[src/rtl/wallace.sv]
// 16x16 unsigned Wallace-tree multiplier with a single output register.
// Define APPROX_EN to replace the low APPROX_COLS columns with a per-column OR of their partial products.
module wallace #(
    parameter int APPROX_COLS = 8
) (
    input  logic        clk,
    input  logic        rst,
    input  logic [15:0] a,
    input  logic [15:0] b,
    output logic [31:0] sum
);

`ifdef APPROX_EN
    localparam bit APPROX_ON = 1'b1;
`else
    localparam bit APPROX_ON = 1'b0;
`endif

    localparam logic [63:0] COL_MASK64 = (64'd1 << APPROX_COLS) - 64'd1;
    localparam logic [31:0] LOW_MASK   = APPROX_ON ? COL_MASK64[31:0] : 32'd0;

    // Rows remaining after s layers of 3:2 compression, starting from 16 rows.
    function automatic int rows_at(input int s);
        int r;
        r = 16;
        for (int k = 0; k < s; k++) begin
            r = (r / 3) * 2 + (r % 3);
        end
        return r;
    endfunction

    localparam int NSTAGE = 6;

    logic [31:0] pp_row [0:15];
    logic [31:0] lvl    [0:NSTAGE][0:15];
    logic [31:0] col_or;
    logic [31:0] low_or;
    logic [31:0] exact_sum;
    logic [31:0] sum_d;
    logic [31:0] sum_q;

    genvar gi, gj;

    generate
        for (gi = 0; gi < 16; gi++) begin : g_pp
            assign pp_row[gi] = {16'd0, a & {16{b[gi]}}} << gi;
            // Approximate columns are removed from the adder tree so no carry can leave them.
            assign lvl[0][gi] = pp_row[gi] & ~LOW_MASK;
        end

        for (gi = 0; gi < 32; gi++) begin : g_col
            logic [15:0] col_bits;
            for (gj = 0; gj < 16; gj++) begin : g_bit
                assign col_bits[gj] = pp_row[gj][gi];
            end
            assign col_or[gi] = |col_bits;
        end

        for (gi = 0; gi < NSTAGE; gi++) begin : g_stage
            localparam int R_IN  = rows_at(gi);
            localparam int R_OUT = rows_at(gi + 1);
            localparam int NGRP  = R_IN / 3;
            for (gj = 0; gj < NGRP; gj++) begin : g_csa
                logic [31:0] x, y, z;
                assign x = lvl[gi][3*gj];
                assign y = lvl[gi][3*gj+1];
                assign z = lvl[gi][3*gj+2];
                assign lvl[gi+1][2*gj]   = x ^ y ^ z;
                // Carry out of bit 31 is dropped: the true total always fits in 32 bits.
                assign lvl[gi+1][2*gj+1] = {((x[30:0] & y[30:0]) | (x[30:0] & z[30:0]) | (y[30:0] & z[30:0])), 1'b0};
            end
            for (gj = 0; gj < R_IN % 3; gj++) begin : g_pass
                assign lvl[gi+1][2*NGRP+gj] = lvl[gi][3*NGRP+gj];
            end
            for (gj = R_OUT; gj < 16; gj++) begin : g_tie
                assign lvl[gi+1][gj] = 32'd0;
            end
        end
    endgenerate

    assign exact_sum = lvl[NSTAGE][0] + lvl[NSTAGE][1];
    assign low_or    = col_or & LOW_MASK;
    // Exact part has zeros below the approximate boundary, so OR merges the two disjoint fields.
    assign sum_d     = exact_sum | low_or;

    always_ff @(posedge clk) begin
        if (rst) begin
            sum_q <= 32'd0;
        end else begin
            sum_q <= sum_d;
        end
    end

    assign sum = sum_q;

endmodule

[config.mk]
export PLATFORM = ihp-sg13g2
export DESIGN_NAME = wallace
export DESIGN_NICKNAME = d
export VERILOG_FILES = /design/src/rtl/wallace.sv
export SDC_FILE = /design/constraint.sdc
export NUM_CORES = 1
export LEC_CHECK = 0
export ABC_CLOCK_PERIOD_IN_PS = 8500
export BUFFER_PORTS_ARGS = -buffer_cell sg13g2_buf_2
export CAP_MARGIN = 20
export CORE_MARGIN = 20
export CORE_UTILIZATION = 65
export CTS_CLUSTER_DIAMETER = 200
export DETAILED_ROUTE_END_ITERATION = 10
export PLACE_DENSITY = 0.82
export SLEW_MARGIN = 20
export SYNTH_ARGS = -nofsm -noshare
export SYNTH_HDL_FRONTEND = slang
export SYNTH_SLANG_ARGS = --single-unit
[constraint.sdc]
create_clock -name clk -period 8.5 [get_ports clk]
set_input_delay 0.85 -clock clk [delete_from_list [all_inputs] [get_ports clk]]
set_output_delay 0.85 -clock clk [all_outputs]
set_load 0.03 [all_outputs]
==> impl_metrics.csv, run 1 <==
group,metric,value,unit
floorplan,ios,66,
floorplan,die_area,0.0520,mm2
critical_path,critPathMaxStageDelay,310,ps
worst_hold_path,worstHoldStart,"rst",
pwr,p_leak,869,nW
clocking,cts.clk_slew.worst_paths,20,ps
critical_path,crit_family,"compound AO/OA/AOI/OAI gates",
pwr,ir_worst_vdd,3.38,mV
timing,finalSetupViolations,0,
clocking,cts.repair_timing.setup_buffer_count,0,
worst_hold_path,hold_class,"primary input to flop",
synthesis,yosys.cell_types.count,38,
synthesis,yosysWarnings,1,
drt,drt_iter0_markers,775,
critical_path,critPathLaunchType,"primary input",
layout,num_antenna_cells,0,
floorplan,initial_core_util,66.2,%
critical_path,setup.worst_path.class,"primary input to flop",
global_routing,antenna_found_initial,0,
critical_path,cp.arrival,5120,ps
critical_path,crit_path_end_kind,"flop",
critical_path,cp_common_cell,"o21ai_1",
drt,routedWlPerCell,21.4,um
synthesis,ys_ff_latch,32,
timing,slew_violations,0,
layout,drive_gt1_share,4.31,%
status,status,"finished clean",
floorplan,core_area,0.0348,mm2
synthesis,synth.top_cell.area_share,18.6,%
global_routing,grt_pass1_wl,72700,um
clocking,clock-sinks,32,
pwr,power,2.82,mW
floorplan,taps,0,
clocking,cts_resized,0,
clocking,cts_tree,"built",
timing,min_period,5080,ps
clocking,cts_inserted_buffers,9,
clocking,cts_buffer_depth,2,
drt,drt-total-wl,45200,um
drt,drt_pass1_iterations,5,
synthesis,ys_seq_area_share,6.82,%
layout,multi_input_area,0.0186,mm2
drt,via_count,13599,
job,drv_cap,0,
layout,fin_area,0.0224,mm2
clocking,cts.hold.buffers_added,0,
layout,largest_register_ffs,32,
layout,area_growth,-2.52,%
worst_hold_path,whs_path_depth,2,
layout,regArea,0.00157,mm2
synthesis,synth_cells,2106,
layout,num-nets-final,2149,
synthesis,syn_avg_cell_area,10.9,um2
critical_path,critPathMaxFanout,8,
placement,dpl.cell_count,2104,
pwr,powerDensity,126,mW/mm2
synthesis,synth_largest_area_cell,"xnor2_1",
global_routing,track_usage,11.2,%
drt,viasPerCell,6.44,
layout,final_cell_mix,"nand2_1, xnor2_1, o21ai_1, nor2_1, buf_1",
critical_path,critPathBufInv,3,
global_routing,first_global_vias,12568,
placement,port_buffers,65,
timing,fmax,197,MHz
floorplan,die_w,228,um
timing,hold_ws,824,ps
layout,mostFrequentLayoutCell,"nand2_1",
timing,worst-slew-pin-transition,440,ps
global_routing,grt_max_degree,9,
layout,fin_cells,2113,
critical_path,crit_required,8540,ps
drt,drc,0,
timing,rsz0062_at_grt,"no",
timing,drv_fanout,0,
global_routing,gr-total-overflow,0,
placement,placed_area,0.0222,mm2
floorplan,rows,49,
placement,gp_congestion,0.538,
clocking,cts-root-buf,"buf_8",
synthesis,netlist_area,0.0230,mm2
timing,max-slew-margin-rel,82.5,%
synthesis,synthTopCellsByArea,"xnor2_1, nand2_1, o21ai_1, dfrbpq_1, xor2_1",
layout,fill_cells,1944,
timing,period_share,59.7,%
timing,hold_violations,0,
floorplan,die_h,228,um
critical_path,slowest_stage,"o21ai_1",
worst_hold_path,holdPathEnd,"sum[26]",
timing,tns,0,ps
clocking,h-tree-depth,3,
drt,drtAntennaViolNets,0,
placement,hpwl,38800,um
[through the flow]
stage	utilization (%)	setup WS, ps
2_1_floorplan	-	4470
3_3_place_gp	63.9	3480
3_5_place_dp	63.9	3340
4_1_cts	64.5	3510
5_1_grt	64.5	3100
6_report	64.5	3420
[logic make-up (layout without fill, tap and decap cells)]
| logic type | Yosys count | in the layout | synth area share [%] |
|---|---|---|---|
| AND/OR/NAND/NOR | 924 | 924 | 34.2 |
| AO/OA/AOI/OAI | 468 | 468 | 20.9 |
| XOR/XNOR | 402 | 402 | 25.4 |
| buffers and inverters | 272 | 248 | 12.1 |
| flip-flops | 32 | 32 | 6.82 |
| multiplexers | 7 | 7 | 0.552 |
| other | 1 | 32 | 0.0316 |
[synthesized netlist by cell type]
master	instances
nand2_1	382
xnor2_1	295
o21ai_1	204
nor2_1	128
buf_1	107
xor2_1	107
a21oi_1	100
and2_1	69
a22oi_1	64
nand4_1	62
a21o_1	57
or2_1	57
nand3_1	56
buf_2	50
inv_1	49
nand2b_1	44
a221oi_1	37
buf_4	33
dfrbpq_1	32
buf_8	30
nor3_1	27
nor2b_1	25
and3_1	18
nor4_1	13
or3_1	12
and4_1	9
nand3b_1	9
mux2_1	7
a21oi_2	5
nor4_2	4
nand2_2	3
or4_1	3
buf_16	2
nor3_2	2
a21o_2	1
and3_2	1
inv_2	1
tiehi	1
[worst max-delay path by stage]
stage | cells past startpoint | end | startpoint | slack [ps]
3_5_place_dp | 26 | sum[29] | b[5] | 3340
2_1_floorplan | 29 | sum[29] | b[8] | 4470
5_1_grt | 26 | sum[29] | b[5] | 3100
6_report | 26 | sum[29] | b[5] | 3420
4_1_cts | 26 | sum[29] | b[5] | 3510
3_3_place_gp | 26 | sum[29] | a[5] | 3480
[area by class of cell]
type | instances | area share (%)
flip-flops and latches | 32 | 6.99
multi-input cells | 1801 | 83.2
tie cells | 32 | 1.04
repair buffers | 189 | 6.65
clock buffers | 9 | 0.947
inverters | 50 | 1.22
[power breakdown]
| part | total, mW | internal [mW] | switching, mW |
|---|---|---|---|
| registers | 0.318 | 0.311 | 0.00725 |
| clock network | 0.116 | 0.0773 | 0.0376 |
| logic | 2.38 | 0.965 | 1.42 |
| total | 2.82 | 1.35 | 1.46 |
[metal layers]
metal / GRT usage (%) / vias to the layer above / wire length [um] / part of all wire, %
Metal4: 0.247 / 12 / 2620 / 5.8
Metal3: 18.3 / 541 / 20300 / 45
Metal1: - / 7007 / - / -
Metal5: 0 / - / 130 / 0.29
Metal2: 27.5 / 6039 / 22100 / 49
No activity file was read; power rests on OpenSTA's default activity.
==> inputs of run 2 (changes only) <==
ABC_AREA = 1   (was default)
ABC_CLOCK_PERIOD_IN_PS = 4500   (was 8500)
CORE_UTILIZATION = 60   (was 65)
PLACE_DENSITY = 0.8   (was 0.82)
clock period = 4.5 ns   (was 8.5 ns; I/O delays follow)
==> run 2 against run 1 <==
Against the previous run: design area shrank 10%; critical path depth grew 13; sequential share of layout area grew 0.82 points; wire length shrank 14%; largest power group unchanged; critical endpoint is now sum[30]; via count shrank 14%; critical path type unchanged; total power grew 39%; first-iteration DRC count shrank 35%; cell count grew 0.57%; flip-flop and latch count is the same.
==> impl_metrics.csv, run 2 <==
group,metric,value,unit
clocking,clock-sinks,32,
clocking,cts.repair_timing.setup_buffer_count,0,
drt,via_count,11664,
clocking,cts-root-buf,"buf_8",
pwr,pwr-share-clk,5.5,%
drt,drtAntennaViolNets,0,
timing,fmax,259,MHz
drt,drt_pass1_iterations,5,
drt,drt_iter0_markers,507,
timing,min_period,3860,ps
layout,final_cell_mix,"nand2_1, inv_1, xnor2_1, nand2_2, nor2_1",
drt,drt-total-wl,38900,um
synthesis,netlist_area,0.0201,mm2
global_routing,grt_pass1_wl,63500,um
clocking,cts_buffer_depth,2,
critical_path,cp.arrival,3920,ps
floorplan,die_area,0.0497,mm2
timing,tns,0,ps
synthesis,synth.top_cell.area_share,21.5,%
critical_path,critPathMaxStageDelay,210,ps
timing,hold_violations,0,
placement,hpwl,34600,um
synthesis,yosysWarnings,1,
clocking,cts.clk_slew.worst_paths,20,ps
placement,post-place-ws,461,ps
synthesis,synth_most_common_cell,"nand2_1",
drt,drc,0,
layout,num-nets-final,2161,
clocking,h-tree-depth,3,
worst_hold_path,holdPathEnd,"sum[29]",
synthesis,ys_seq_area_share,7.82,%
pwr,p_sw,1.94,mW
timing,period_share,85.9,%
pwr,powerDensity,196,mW/mm2
timing,finalSetupViolations,0,
floorplan,taps,0,
timing,worst-slew-pin-transition,288,ps
critical_path,setup.worst_path.class,"primary input to flop",
floorplan,core_area,0.0324,mm2
pwr,seq_power_share,14.7,%
floorplan,initial_core_util,61.9,%
global_routing,grt_max_degree,9,
clocking,cts.hold.buffers_added,0,
floorplan,die_w,223,um
synthesis,ys_ff_latch,32,
pwr,p_leak,844,nW
layout,drive_gt1_share,12.0,%
worst_hold_path,whs_path_depth,2,
clocking,cts_tree,"built",
worst_hold_path,worstHoldStart,"rst",
critical_path,critPathLaunchType,"primary input",
layout,area_growth,0.0725,%
synthesis,synth_cells,2038,
layout,largest_register_ffs,32,
pwr,combPwrFrac,79.7,%
layout,final_util,61.9,%
synthesis,yosys.cell_types.count,36,
critical_path,slowest_stage,"buf_1",
timing,rsz0062_at_grt,"no",
floorplan,die_h,223,um
floorplan,ios,66,
timing,max-slew-margin-rel,88.5,%
synthesis,ys.flop_type,"dfrbpq_1",
synthesis,synth_largest_area_cell,"nand2_1",
pwr,p_int,1.98,mW
global_routing,track_usage,10.5,%
pwr,ir_worst_vdd,8.65,mV
placement,port_buffers,65,
critical_path,crit_path_end_kind,"flop",
placement,gp_congestion,0.517,
synthesis,synthTopCellsByArea,"nand2_1, xnor2_1, dfrbpq_1, nand2_2, inv_1",
drt,viasPerCell,5.49,
critical_path,cp_common_cell,"nand2_2",
drt,routedWlPerCell,18.3,um
floorplan,rows,47,
timing,hold_ws,445,ps
pwr,swShare,49.5,%
critical_path,critPathMaxFanout,8,
job,drv_cap,0,
pwr,power,3.93,mW
global_routing,gr-total-overflow,0,
synthesis,syn_avg_cell_area,9.84,um2
global_routing,antenna_found_initial,0,
timing,slew_violations,0,
layout,num_antenna_cells,0,
clocking,cts_inserted_buffers,9,
critical_path,crit_required,4550,ps
timing,drv_fanout,0,
status,status,"finished clean",
worst_hold_path,hold_class,"primary input to flop",
synthesis,yosys-top-cells-count,"nand2_1, inv_1, xnor2_1",
global_routing,first_global_vias,11209,
clocking,cts_resized,0,
layout,mostFrequentLayoutCell,"nand2_1",
timing,worst_slack,635,ps
-- run 2: changes by cell type after synthesis, moves of 54 or more --
| cell | before | now |
|---|---|---|
| nand2_1 | 382 | 594 |
| nand4_1 | 62 | 8 |
| inv_1 | 49 | 237 |
| and2_1 | 69 | 11 |
| a22oi_1 | 64 | 0 |
| o21ai_1 | 204 | 100 |
| nand2_2 | 3 | 125 |
| xnor2_1 | 295 | 173 |
| buf_1 | 107 | 15 |
-- run 2: worst max-delay path by stage --
stage               startpoint  endpoint  depth (start not counted)
global placement          b[2]   sum[29]                         37
detailed placement        b[2]   sum[30]                         39
finish                    b[2]   sum[30]                         39
CTS                       b[2]   sum[30]                         39
global route              a[3]   sum[29]                         39
floorplan                 a[2]   sum[29]                         38
-- run 2: per-layer routing --
| layer | global-route usage, % | wire, um | share of wire, % | vias to the layer above |
|---|---|---|---|---|
| Metal5 | 0 | 56 | 0.14 | - |
| Metal4 | 0 | 1260 | 3.2 | 11 |
| Metal3 | 18.2 | 18600 | 48 | 269 |
| Metal2 | 24.2 | 19000 | 49 | 5002 |
| Metal1 | - | - | - | 6382 |
-- run 2: logic make-up (layout without fill, tap and decap cells) --
kind of cell,after synthesis,in the layout,synth area share [%]
DFF,32,32,7.82
xor gates and xnor gates,229,229,16.6
buffers and inverters,343,399,15.0
and+or+nand+nor,1206,1206,49.9
AOI/OAI and AO/OA,227,227,10.7
other,1,32,0.0362
-- run 2: cell type report --
cell class                      instances  area, um2
Clock buffer                            9        212
Multi-Input combinational cell       1662      15500
Tie cell                               32        232
Sequential cell                        32       1570
Fill cell                            1972      12300
Inverter                              266       1570
Timing Repair Buffer                  124       1020
-- run 2: power by group through the flow --
stage	Clock (mW)	Combinational [mW]	Sequential, mW
after global routing	0.231	3.52	0.584
after CTS	0.222	3.12	0.579
after global placement	0	3.01	0.581
after detailed placement	0	3.11	0.581
final	0.218	3.13	0.578
after floorplan	0	2.54	0.672
-- run 2: worst max-delay path, delay by kind of cell --
family	cells	cell delay, ps
buffers and inverters	6	620
AND/OR/NAND/NOR	25	1680
XOR/XNOR	6	890
AO/OA/AOI/OAI	2	260
-- run 2: through the flow --
step           cell area [um2]  std cells
2_1_floorplan            20300       2069
3_3_place_gp             19900       2116
3_5_place_dp             19900       2116
4_1_cts                  20100       2125
5_1_grt                  20100       2125
6_report                 20100       2125
==> inputs of run 3 (changes only) <==
REMOVE_ABC_BUFFERS = 1   (was default)
==> run 3 against run 2 <==
Against the previous run: clock power hardly changed; global-route usage grew 0.30 points; non-clock buffer count decreased by 2.
==> impl_metrics.csv, run 3 (synthesis gave the netlist of run 2 again) <==
group,metric,value,unit
worst_hold_path,worstHoldStart,"rst",
placement,post-place-ws,435,ps
floorplan,ios,66,
pwr,p_leak,833,nW
clocking,h-tree-depth,3,
layout,final_cell_mix,"nand2_1, inv_1, xnor2_1, nand2_2, nor2_1",
clocking,cts-root-buf,"buf_8",
global_routing,grt_pass1_wl,64700,um
timing,fmax,256,MHz
timing,min_period,3900,ps
global_routing,antenna_found_initial,0,
job,drv_cap,0,
placement,hpwl,35000,um
timing,tns,0,ps
critical_path,critPathBufInv,2,
drt,drt_pass1_iterations,4,
global_routing,grt_max_degree,9,
clocking,clock-sinks,32,
floorplan,initial_core_util,61.9,%
layout,drive_gt1_share,12.1,%
placement,port_buffers,65,
floorplan,core_area,0.0324,mm2
layout,final_util,61.9,%
drt,drt_iter0_markers,555,
clocking,cts.repair_timing.setup_buffer_count,0,
clocking,cts_inserted_buffers,9,
layout,num-nets-final,2159,
floorplan,rows,47,
drt,wl_metal4,1700,um
worst_hold_path,holdPathEnd,"sum[7]",
timing,rsz0062_at_grt,"no",
critical_path,cp_common_cell,"nand2_2",
critical_path,critPathMaxFanout,8,
floorplan,taps,0,
layout,area_growth,0.00916,%
critical_path,slowest_stage,"buf_1",
drt,metal2_length,19600,um
layout,largest_register_ffs,32,
timing,finalSetupViolations,0,
status,status,"finished clean",
timing,worst_slack,596,ps
floorplan,die_w,223,um
layout,fill_cells,2012,
critical_path,crit_family,"simple AND/OR/NAND/NOR gates",
floorplan,die_area,0.0497,mm2
critical_path,critPathMaxStageDelay,270,ps
global_routing,gr-total-overflow,0,
layout,num_antenna_cells,0,
placement,placed_area,0.0198,mm2
clocking,cts.clk_slew.worst_paths,20,ps
drt,drtAntennaViolNets,0,
critical_path,critPathLaunchType,"primary input",
worst_hold_path,whs_path_depth,2,
timing,max-slew-margin-rel,87.4,%
drt,drc,0,
global_routing,first_global_vias,11307,
worst_hold_path,hold_class,"primary input to flop",
drt,drt-total-wl,39800,um
timing,hold_violations,0,
placement,gp_congestion,0.497,
drt,via_count,11723,
layout,fin_area,0.0201,mm2
floorplan,die_h,223,um
global_routing,track_usage,10.8,%
drt,metal3WireLength,18500,um
timing,slew_violations,0,
critical_path,crit_required,4530,ps
clocking,cts_resized,0,
drt,viasPerCell,5.52,
clocking,cts.hold.buffers_added,0,
pwr,ir_worst_vdd,7.95,mV
critical_path,crit_path_end_kind,"flop",
clocking,cts_tree,"built",
critical_path,setup.worst_path.class,"primary input to flop",
timing,drv_fanout,0,
timing,period_share,86.8,%
timing,worst-slew-pin-transition,316,ps
drt,routedWlPerCell,18.8,um
timing,hold_ws,447,ps
clocking,cts_buffer_depth,2,
pwr,powerDensity,196,mW/mm2
critical_path,cp.arrival,3940,ps
layout,mostFrequentLayoutCell,"nand2_1",
## run 3: layout make-up
class,count,area [um2],area share [%]
clock buffers,9,212,1.06
multi-input cells,1662,15500,77.1
repair buffers,122,1010,5.02
inverters,266,1570,7.82
flip-flops and latches,32,1570,7.82
tie cells,32,232,1.16
## run 3: power by group
group | internal (mW) | switching, mW | total (mW)
combinational | 1.27 | 1.87 | 3.14
clock | 0.146 | 0.0714 | 0.218
sequential | 0.566 | 0.0128 | 0.579
## run 3: worst max-delay path by stage
stage | start | to | depth (start not counted)
after global routing | b[7] | sum[30] | 39
after floorplan | b[2] | sum[29] | 37
after detailed placement | b[7] | sum[31] | 35
after CTS | b[8] | sum[31] | 32
final | a[6] | sum[31] | 32
after global placement | a[6] | sum[29] | 34
## run 3: layer usage
layer / GRT usage [%] / part of all wire, %
Metal2: 25.6 / 49
Metal3: 18.1 / 46
Metal4: 0.169 / 4.3
Metal5: 0.00710 / 0
## run 3: metrics by stage
stage	power, mW	instances
floorplan	3.12	1992
global placement	3.59	2114
detailed placement	3.70	2114
CTS	3.93	2123
global route	4.35	2123
finish	3.94	2123
